==> config.mk <==
export PLATFORM = asap7
export DESIGN_NAME = rob_issue_unit
export DESIGN_NICKNAME = d
export VERILOG_FILES = /design/src/rtl/rob_issue_unit.sv
export SDC_FILE = /design/constraint.sdc
export NUM_CORES = 1
export LEC_CHECK = 0
export ABC_AREA = 1
export BUFFER_PORTS_ARGS = -buffer_cell BUFx4_ASAP7_75t_R
export CAP_MARGIN = 20
export CORE_UTILIZATION = 60
export CORNER = BC
export CTS_BUF_LIST = BUFx8_ASAP7_75t_R
export DETAILED_ROUTE_END_ITERATION = 10
export GPL_TIMING_DRIVEN = 0
export PLACE_DENSITY = 0.81
export SLEW_MARGIN = 15
export SYNTH_ARGS = -nofsm -noshare
export SYNTH_HDL_FRONTEND = slang
export SYNTH_SLANG_ARGS = --single-unit
==> constraint.sdc <==
# times in ps, capacitances in fF
create_clock -name clk -period 300 [get_ports clk]
set_input_delay 60 -clock clk [delete_from_list [all_inputs] [get_ports clk]]
set_output_delay 60 -clock clk [all_outputs]
set_load 1 [all_outputs]
==> src/rtl/rob_issue_unit.sv <==
// Issue front end for the reorder buffer: hands out in-order sequence numbers, parks each op
// in a variable-latency execution slot and presents finished ops to the ROB insert port out of order.
`ifndef ROB_DEPTH
`define ROB_DEPTH 8
`endif
`ifndef ROB_BITWIDTH
`define ROB_BITWIDTH 8
`endif

module rob_issue_unit #(
   parameter int p_depth    = `ROB_DEPTH,
   parameter int p_ptrwidth = $clog2(p_depth),
   parameter int p_bitwidth = `ROB_BITWIDTH,
   parameter int p_slots    = 4,
   parameter int p_latwidth = 4
) (
   input  logic                  clk,
   input  logic                  rst,
   input  logic                  iss_en,
   output logic                  iss_cpl,
   input  logic [p_bitwidth-1:0] iss_data,
   input  logic [p_latwidth-1:0] iss_lat,
   output logic [p_ptrwidth-1:0] iss_sn,
   output logic                  ins_en,
   input  logic                  ins_cpl,
   output logic [p_ptrwidth-1:0] ins_sn_in,
   output logic [p_bitwidth-1:0] ins_data_in,
   input  logic                  commit_en,
   output logic                  full,
   output logic                  empty
);

   localparam int                p_slotw = (p_slots > 1) ? $clog2(p_slots) : 1;
   localparam logic [p_ptrwidth:0] depth_c = (p_ptrwidth + 1)'(p_depth);

   logic [p_ptrwidth-1:0] next_sn;
   logic [p_ptrwidth:0]   outstanding;
   logic [p_slots-1:0]    slot_valid;
   logic [p_ptrwidth-1:0] slot_sn   [p_slots];
   logic [p_bitwidth-1:0] slot_data [p_slots];
   logic [p_latwidth-1:0] slot_cnt  [p_slots];

   // A presented-but-unaccepted slot stays selected until the ROB takes it.
   logic                  sel_hold;
   logic [p_slotw-1:0]    sel_idx;

   logic                  free_any;
   logic [p_slotw-1:0]    free_idx;
   logic                  rdy_any;
   logic [p_slotw-1:0]    rdy_idx;
   logic [p_slotw-1:0]    cur_idx;
   logic                  commit_dec;

   // Descending scan so the lowest index wins both priority searches.
   always_comb begin
      free_any = 1'b0;
      free_idx = '0;
      rdy_any  = 1'b0;
      rdy_idx  = '0;
      for (int i = p_slots - 1; i >= 0; i--) begin
         if (!slot_valid[i]) begin
            free_any = 1'b1;
            free_idx = p_slotw'(i);
         end
         if (slot_valid[i] && (slot_cnt[i] == '0)) begin
            rdy_any = 1'b1;
            rdy_idx = p_slotw'(i);
         end
      end
   end

   assign cur_idx     = sel_hold ? sel_idx : rdy_idx;
   assign ins_en      = ~rst & (sel_hold | rdy_any);
   assign ins_sn_in   = ins_en ? slot_sn[cur_idx] : '0;
   assign ins_data_in = ins_en ? slot_data[cur_idx] : '0;

   assign iss_cpl     = iss_en & ~rst & (outstanding < depth_c) & free_any;
   assign iss_sn      = iss_cpl ? next_sn : '0;

   assign full        = ~rst & (outstanding == depth_c);
   assign empty       = rst | (outstanding == '0);
   assign commit_dec  = commit_en & (outstanding != '0);

   always_ff @(posedge clk) begin
      if (rst) begin
         next_sn     <= '0;
         outstanding <= '0;
         slot_valid  <= '0;
         sel_hold    <= 1'b0;
         sel_idx     <= '0;
      end else begin
         if (iss_cpl) next_sn <= next_sn + p_ptrwidth'(1);
         case ({iss_cpl, commit_dec})
            2'b10:   outstanding <= outstanding + (p_ptrwidth + 1)'(1);
            2'b01:   outstanding <= outstanding - (p_ptrwidth + 1)'(1);
            default: outstanding <= outstanding;
         endcase
         sel_hold <= ins_en & ~ins_cpl;
         sel_idx  <= cur_idx;
         // Insert frees a valid slot; issue only ever fills a slot that was already free.
         if (ins_en && ins_cpl) slot_valid[cur_idx] <= 1'b0;
         if (iss_cpl) slot_valid[free_idx] <= 1'b1;
      end
   end

   always_ff @(posedge clk) begin
      for (int i = 0; i < p_slots; i++) begin
         if (slot_valid[i] && (slot_cnt[i] != '0)) slot_cnt[i] <= slot_cnt[i] - p_latwidth'(1);
      end
      if (iss_cpl) begin
         slot_sn[free_idx]   <= next_sn;
         slot_data[free_idx] <= iss_data;
         slot_cnt[free_idx]  <= iss_lat;
      end
   end

endmodule

==> flow_metrics.tcl, run 1 <==
set metrics [dict create \
    setup_viol 1 \
    end_kind "output port" \
    busiest_layer "M3" \
    overflow 0 \
    crit_slowest_cell "DFFHQNx1" \
    netlist_area_um2 60.1 \
    worstPathArrival_ps 242 \
    clk_pin_slew_ps 13 \
    syn-num-nets 478 \
    synth_flop_cell "DFFHQNx1" \
    synth_cells 459 \
    hpwl_um 822 \
    synth_cell_types 35 \
    nets 551 \
    vias_per_cell 6.85 \
    synth_area_per_cell_um2 0.131 \
    dieWidth_um 12.0 \
    die_area_um2 144 \
    ys_ff_latch 74 \
    place_congestion 0.536 \
    rsz0062_at_grt "true" \
    fillers 496 \
    hp-class "in -> reg" \
    initial_core_util 0.623 \
    fmax_mhz 3310 \
    synth-seq-area-share 0.359 \
    violations "setup timing" \
    vias 4173 \
    finalWorstSetupSlack_ps -2.16 \
    grt_use_m2 0.211 \
    firstDrtPassIters 2 \
    powerDensity_nw_per_um2 21300 \
    use_m3 0.219 \
    drv_cap 0 \
    root_buffer "BUFx8" \
    clock_latency_ps 42 \
    core_area_um2 96.6 \
    row_count 36 \
    detail-route-antenna-nets 0 \
    worst-endpoint-required_ps 240 \
    multi_input_area_um2 34.5 \
    ios 35 \
    layout_min_cycle_time_ps 302 \
    wire_per_inst_um 1.87 \
    synth_top_area_frac 0.359 \
    start_kind "flop" \
    cts.sinks 74 \
    hold-worst-slack_ps 32.2 \
    drc 0 \
    cts_max_level 3 \
    drt_wl_total_mm 1.14 \
    path_max_fanout 6 \
    criticalPathCategory "reg -> out" \
    setup_tns_ps -2.16 \
    grt_pass1_wl_mm 1.90 \
    grt_use_total 0.101 \
    p_leak_nw 48.3 \
    worst_pin_slew_ps 53.3 \
    peakVddDrop_mv 7.40 \
    globalRoutem4Util 0.0369 \
    first_global_vias 4033 \
    cts_tree "done" \
    area_growth_pct 18.7 \
    finClkSkew_ps 2.67 \
    netlist_top_cells_count "78 x NOR2x1, 74 x DFFHQNx1, 72 x AO21x1" \
    synth_top_area_cell "DFFHQNx1" \
    cts_max_path_buffers 2 \
    worst-r2r-setup-slack_ps 60 \
    finish.utilization 0.739 \
    cp_slowest_stage_delay_ps 41 \
    async_reset_ff_frac 0 \
    cp_top_family "compound AO/OA/AOI/OAI gates" \
    yosysMostFrequentCell "NOR2x1" \
    drive_above_1_share 0.281 \
    grt_max_degree 13 \
    period_share 1.01 \
    drt-initial-drc-count 61 \
    hold_viol 0 \
    yosys-top-cells-area "DFFHQNx1 36%, NOR2x1 11%, AO21x1 10%" \
    portBuffers 34 \
    die_y_um 12.0 \
    outcome "complete, but fails checks" \
    n_antenna_cell 0 \
    maxSlewViolCount 0 \
    seq_area_um2 21.7 \
    place_ws_ps 17.5 \
    crit_chain "NAND2x1 > NOR2x2 > NAND2x2 > NOR2x1 > OAI21x1 > BUFx3 > AOI21x1 > OAI21x1 > AOI21x1 > BUFx4" \
    synth_warnings 1 \
    slew_headroom 0.834 \
    crit_buf_inv 2 \
    numCtsBuffers 9 \
]
metal layers:
layer	share of wire	vias up	wire length, um
M4	0.077	30	88
M2	0.36	2286	407
M3	0.54	188	618
M1	-	1669	-
M7	0	-	0
M5	0.020	0	23
M6	0	0	0
report_power, final:
part           internal (mW)  switching (mW)
Clock                  0.158           0.142
Sequential             0.566           0.104
Combinational          0.290           0.258
metrics by stage:
| step | cell area [um^2] | total power, mW | instances |
|---|---|---|---|
| 3_5_place_dp | 65.7 | 1.18 | 565 |
| 5_1_grt | 71.4 | 1.56 | 609 |
| 2_1_floorplan | 60.1 | 1.12 | 459 |
| 4_1_cts | 70.7 | 1.51 | 606 |
| 6_report | 71.4 | 1.52 | 609 |
| 3_3_place_gp | 65.7 | 1.17 | 565 |
worst paths after layout:
check / startpoint / to / depth (start not counted)
setup / recovery: slot_cnt[3][2] / ins_sn_in[1] / 10
hold / removal: ins_cpl / sel_hold / 2
hold reg to reg: next_sn[2] / next_sn[2] / 1
setup reg to reg: outstanding[3] / outstanding[3] / 9
cell usage in the layout, fill, tap and decap left out, types with 10 or more instances in the layout:
cell / synthesis / layout
DFFHQNx1: 74 / 69
BUFx6f: 4 / 11
NOR2x1: 78 / 78
AO21x1: 72 / 72
NOR3x1: 25 / 25
BUFx2: 10 / 10
BUFx4f: 2 / 11
AOI21x1: 42 / 42
BUFx4: 0 / 24
BUFx3: 8 / 28
BUFx8: 0 / 10
NAND2x1: 22 / 20
INVx1: 31 / 32
OAI21x1: 30 / 30
logic make-up (layout without fill, tap and decap cells):
logic type | after synthesis | count (layout) | share of synthesized area
compound gates | 161 | 161 | 0.283
flops | 74 | 74 | 0.359
xor+xnor | 3 | 3 | 0.00800
simple gates | 155 | 155 | 0.273
buf+inv | 64 | 142 | 0.0696
fa+ha+maj | 2 | 2 | 0.00679
registers in the layout, indices dropped and copies added (netlist names):
signal       count
next_sn          3
outstanding      4
sel_hold         1
sel_idx          2
slot_cnt        16
slot_data       32
slot_sn         12
slot_valid       4
repair_timing:
action | in CTS | in global routing
endpoints found under the hold margin | 0 | 0
setup buffers | 21 | 3
pin swaps | 14 | 27
hold buffers | 0 | 0
gates resized for setup | 25 | 14
gates cloned | 4 | 0
setup endpoints to repair | 11 | 11
area by class of cell:
class                   instances  share of cell area
well taps                      72              0.0294
inverters                      40              0.0272
multi-input cells             321               0.483
flip-flops and latches         74               0.303
plain buffers                  24              0.0384
repair buffers                 62              0.0883
clock inverters                 6             0.00552
clock buffers                  10              0.0245
(Power assumes the default switching activity.)
==> inputs of run 2 (changes only) <==
- CORE_MARGIN: not set -> 2
- GPL_TIMING_DRIVEN: 0 -> not set
- clock period: 300 -> 285 ps (I/O delays scaled with it)
==> run 2 against run 1 <==
Effect of this change:
- the flow still finishes with violations (setup timing)
- largest power group unchanged
- wire length up 3.8%
- clock power up 10%
- worst setup slack worse by 13 ps
- global-route usage down 2.7 points
==> flow_metrics.tcl, run 2 (same netlist as run 1, synthesis figures left out) <==
set metrics [dict create \
    outcome "complete, but fails checks" \
    violations "setup timing" \
    drt_wl_total_mm 1.18 \
    cts_max_path_buffers 2 \
    first_global_vias 3918 \
    nets 536 \
    finish.utilization 0.732 \
    core_area_um2 96.6 \
    slew_headroom 0.711 \
    end_kind "output port" \
    cp_slowest_stage_delay_ps 43 \
    globalRoutem4Util 0.0201 \
    drive_above_1_share 0.272 \
    place_ws_ps 20.1 \
    worstPathArrival_ps 243 \
    seqPwrFrac 0.447 \
    switchingPower_uw 548 \
    drv_cap 0 \
    clockPowerShare 0.205 \
    comb_power_share 0.348 \
    use_m3 0.163 \
    setup_viol 11 \
    dieWidth_um 14.0 \
    worst_pin_slew_ps 92.5 \
    busiest_layer "M3" \
    layout_min_cycle_time_ps 300 \
    start_kind "flop" \
    clk_pin_slew_ps 12 \
    drc 0 \
    detail-route-antenna-nets 0 \
    rsz0062_at_grt "true" \
    crit_slowest_cell "DFFHQNx1" \
    drt-initial-drc-count 62 \
    row_count 36 \
    firstDrtPassIters 2 \
    setup_tns_ps -129 \
    area_growth_pct 17.6 \
    grt_use_total 0.0745 \
    cts_max_level 3 \
    clock_latency_ps 41 \
    placed_cells 553 \
    final_cells 594 \
    die_y_um 14.0 \
    place_congestion 0.547 \
    largest_reg_flops 32 \
    grt_pass1_wl_mm 1.91 \
    hp-class "in -> reg" \
    root_buffer "BUFx8" \
    hold_viol 0 \
    fmax_mhz 3340 \
    crit_buf_inv 3 \
    ios 35 \
    finalWorstSetupSlack_ps -14.7 \
    final_common_cell "NOR2x1" \
    n_antenna_cell 0 \
    portBuffers 34 \
    vias_per_cell 6.85 \
    grt_max_degree 27 \
    fillers 470 \
    p_int_mw 1.06 \
    criticalPathCategory "reg -> out" \
    reg_top3 "slot_data x32, slot_cnt x16, slot_sn x12" \
    hpwl_um 811 \
    powerDensity_nw_per_um2 22800 \
    switching_share 0.340 \
    worst-endpoint-required_ps 228 \
    p_leak_nw 46.9 \
    hold-worst-slack_ps 30.0 \
    peakVddDrop_mv 7.90 \
    cp_top_family "compound AO/OA/AOI/OAI gates" \
    finClkSkew_ps 2.45 \
    initial_core_util 0.623 \
    wire_per_inst_um 1.99 \
    vias 4071 \
    maxSlewViolCount 0 \
    crit_chain "NAND2x1 > INVx1 > NAND2x1 > OAI21x1 > AOI21x1 > BUFx10 > NOR3x2 > OAI21x1 > AOI21x1 > BUFx4f" \
    final_cell_mix "78 x NOR2x1, 72 x AO21x1, 71 x DFFHQNx1, 42 x AOI21x1" \
    period_share 1.05 \
    grt_use_m2 0.159 \
    overflow 0 \
    die_area_um2 196 \
    top_register "slot_data" \
    numCtsBuffers 9 \
    cts_tree "done" \
    path_max_fanout 6 \
    cts.sinks 74 \
]
-- run 2: worst paths after layout --
path                                startpoint        endpoint  slack [ps]  depth (start not counted)
worst min register to register  slot_cnt[2][1]  slot_cnt[2][1]          47                          2
worst max-delay path            slot_cnt[0][3]  ins_data_in[4]         -15                         10
worst min-delay path                   ins_cpl        sel_hold          30                          2
worst max register to register   slot_valid[0]  outstanding[3]          58                          9
-- run 2: routing by layer --
| metal | up-vias | wire length (um) |
|---|---|---|
| M6 | 0 | 0 |
| M3 | 208 | 622 |
| M5 | 0 | 23 |
| M4 | 30 | 86 |
| M7 | - | 0 |
| M2 | 2200 | 448 |
| M1 | 1633 | - |
-- run 2: worst register-to-register path: cells and delay by family (launching register included) --
kind	cells	stage delay [ps]
AO/OA/AOI/OAI	2	37
flip-flops	1	62
adder cells (fa/ha/maj)	2	47
AND/OR/NAND/NOR	5	74
-- run 2: through the flow --
step	cell area, um^2	power (mW)
CTS	69.5	1.60
finish	70.7	1.61
floorplan	60.1	1.18
global route	70.7	1.66
detailed placement	64.7	1.24
global placement	64.7	1.23
-- run 2: power by group through the flow --
stage	Sequential (mW)	Combinational [mW]	Clock (mW)
5_1_grt	0.726	0.586	0.346
3_5_place_dp	0.732	0.510	0
3_3_place_gp	0.729	0.502	0
4_1_cts	0.716	0.551	0.332
2_1_floorplan	0.716	0.463	0
6_report	0.720	0.560	0.331
-- run 2: timing repair --
action | in CTS | in global routing
hold buffers | 0 | 0
resized for setup | 19 | 12
pin swaps | 8 | 20
gates cloned | 3 | 1
setup buffers | 17 | 4
endpoints found under the setup margin | 11 | 11
hold endpoints to repair | 0 | 0
-- run 2: area by class of cell --
type | instances | area [um^2] | share of cell area
clock buffer | 10 | 1.75 | 0.0247
clock inverter | 6 | 0.496 | 0.00701
inverter | 40 | 1.97 | 0.0278
multi-input combinational | 321 | 35.3 | 0.499
sequential | 74 | 21.6 | 0.306
tap | 72 | 2.10 | 0.0297
timing repair buffer | 71 | 7.51 | 0.106
==> inputs of run 3 (changes only) <==
- GPL_TIMING_DRIVEN: not set -> 0
- REMOVE_ABC_BUFFERS: not set -> 1
- TNS_END_PERCENT: not set -> 10
==> run 3 against run 2 <==
Effect of this change:
- the run still ends with setup timing unresolved
- utilization down 0.89 points
- clock-buffer cell count unchanged
- critical path depth is the same
- clock power shrank 5%
- sequential power hardly changed
==> flow_metrics.tcl, run 3 (same netlist as run 1, synthesis figures left out) <==
set metrics [dict create \
    outcome "complete, but fails checks" \
    violations "setup timing" \
    slew_headroom 0.708 \
    ios 35 \
    final_cell_mix "78 x NOR2x1, 72 x AO21x1, 67 x DFFHQNx1, 42 x AOI21x1, 31 x OAI21x1" \
    grt_max_degree 27 \
    powerDensity_nw_per_um2 22800 \
    peakVddDrop_mv 7.91 \
    worst-r2r-setup-slack_ps 43 \
    drc 0 \
    nets 528 \
    worst-endpoint-required_ps 228 \
    vias_per_cell 6.90 \
    die_y_um 14.0 \
    switching_share 0.337 \
    layout_min_cycle_time_ps 301 \
    dieWidth_um 14.0 \
    die_area_um2 196 \
    numCtsBuffers 9 \
    clockPowerShare 0.198 \
    setup_viol 11 \
    p_int_mw 1.06 \
    switchingPower_uw 536 \
    root_buffer "BUFx8" \
    cts.sinks 74 \
    crit_slowest_cell "DFFHQNx1" \
    clock_latency_ps 41 \
    drt_wl_total_mm 1.15 \
    clk_pin_slew_ps 12 \
    cp_slowest_stage_delay_ps 41 \
    portBuffers 34 \
    r2r_start "outstanding[3]" \
    hold_path_startpoint "ins_cpl" \
    first_global_vias 3846 \
    period_share 1.06 \
    largest_reg_flops 32 \
    crit_chain "NAND2x1 > INVx1 > NAND2x2 > OAI21x1 > AOI21x1 > BUFx10 > NOR3x2 > OAI21x1 > AOI21x1 > BUFx4f" \
    start_kind "flop" \
    reg_top3 "slot_data x32, slot_cnt x16, slot_sn x12" \
    crit_buf_inv 3 \
    maxSlewViolCount 0 \
    overflow 0 \
    comb_power_share 0.349 \
    cts_max_level 3 \
    initial_core_util 0.623 \
    grt_pass1_wl_mm 1.86 \
    finalWorstSetupSlack_ps -16.2 \
    finish.utilization 0.723 \
    final_common_cell "NOR2x1" \
    path_max_fanout 5 \
    area_growth_pct 16.2 \
    worst_pin_slew_ps 93.4 \
    cts_tree "done" \
    cp_top_family "compound AO/OA/AOI/OAI gates" \
    hold_viol 0 \
    n_antenna_cell 0 \
    place_ws_ps -78.9 \
    hpwl_um 735 \
    detail-route-antenna-nets 0 \
    top_register "slot_data" \
    hp-class "in -> reg" \
    worstPathArrival_ps 244 \
    wire_per_inst_um 1.96 \
    seqPwrFrac 0.452 \
    row_count 36 \
    power_mw 1.59 \
    cts_max_path_buffers 2 \
    core_area_um2 96.6 \
    finClkSkew_ps 3.17 \
    drive_above_1_share 0.268 \
    p_leak_nw 45.7 \
    holdPathStages 2 \
    rsz0062_at_grt "true" \
    reg2regPathDepth 9 \
    end_kind "output port" \
    firstDrtPassIters 3 \
    fmax_mhz 3320 \
    grt_use_total 0.0726 \
    drv_cap 0 \
    r2r-end "outstanding[3]" \
    min_to "sel_hold" \
    criticalPathCategory "reg -> out" \
    vias 4045 \
    drt-initial-drc-count 103 \
    place_congestion 0.538 \
]
run 3: cell types whose count changed in the layout (fill, tap and decap cells not counted), moves of 3 or more:
cell and change:
BUFx6f -3, DFFHQNx2 +4, BUFx3 -7, INVx3 -3, BUFx4 -4, INVx2 +4
DFFHQNx1 -4, BUFx4f +5
run 3: worst register-to-register path, stage by stage (launching register included):
cell and delay, ps:
DFFHQNx1 54, NAND3x2 28, AOI21x1 25, NOR2x2 22, FAx1 22, FAx1 27, NOR2x1 14, AO21x1 20
AND2x2 17, NOR2x1 8
run 3: power by group through the flow:
stage | Combinational [mW] | Clock [mW] | Sequential [mW]
after CTS | 0.515 | 0.316 | 0.718
after detailed placement | 0.507 | 0 | 0.729
after floorplan | 0.453 | 0 | 0.718
final | 0.556 | 0.315 | 0.720
after global routing | 0.582 | 0.328 | 0.727
after global placement | 0.499 | 0 | 0.725
run 3: repair_timing:
item / CTS / global route
setup endpoints to repair: 13 / 11
pin swaps: 11 / 23
hold buffers: 0 / 0
setup buffers: 10 / 13
gates cloned: 3 / 0
resized for setup: 17 / 18
run 3: worst max-delay path by stage:
stage	slack, ps	cells after the start	to	startpoint
detailed placement	-79	6	ins_data_in[4]	sel_hold
global placement	-78	6	ins_sn_in[0]	sel_hold
floorplan	-26	5	ins_data_in[0]	sel_hold
CTS	-21	10	ins_data_in[4]	slot_cnt[0][0]
finish	-16	10	ins_data_in[6]	slot_cnt[0][3]
global route	-25	10	ins_data_in[6]	slot_cnt[2][1]
run 3: cell type report:
type                    instances  area, um^2
flip-flops and latches         74        21.7
well taps                      72        2.10
multi-input cells             323        35.5
repair buffers                 61        6.43
inverters                      40        2.04
clock buffers                  10        1.75
fillers                       477        26.7
clock inverters                 6       0.394
run 3: per-stage QoR:
| stage | instances | cell area [um^2] | hold slack [ps] | setup TNS [ps] |
|---|---|---|---|---|
| floorplan | 435 | 57.9 | 40.5 | -285 |
| global placement | 541 | 63.5 | 41.4 | -924 |
| detailed placement | 544 | 64.0 | 41.9 | -902 |
| CTS | 573 | 67.7 | 29.6 | -206 |
| global route | 586 | 69.9 | 28.1 | -250 |
| finish | 586 | 69.9 | 29.7 | -155 |
run 3: per-layer routing:
layer	up-vias	GRT usage	wire (um)
M1	1623	-	-
M6	0	0	0
M5	0	0.0157	21
M3	193	0.146	554
M7	-	0	0
M2	2209	0.164	459
M4	20	0.0264	110
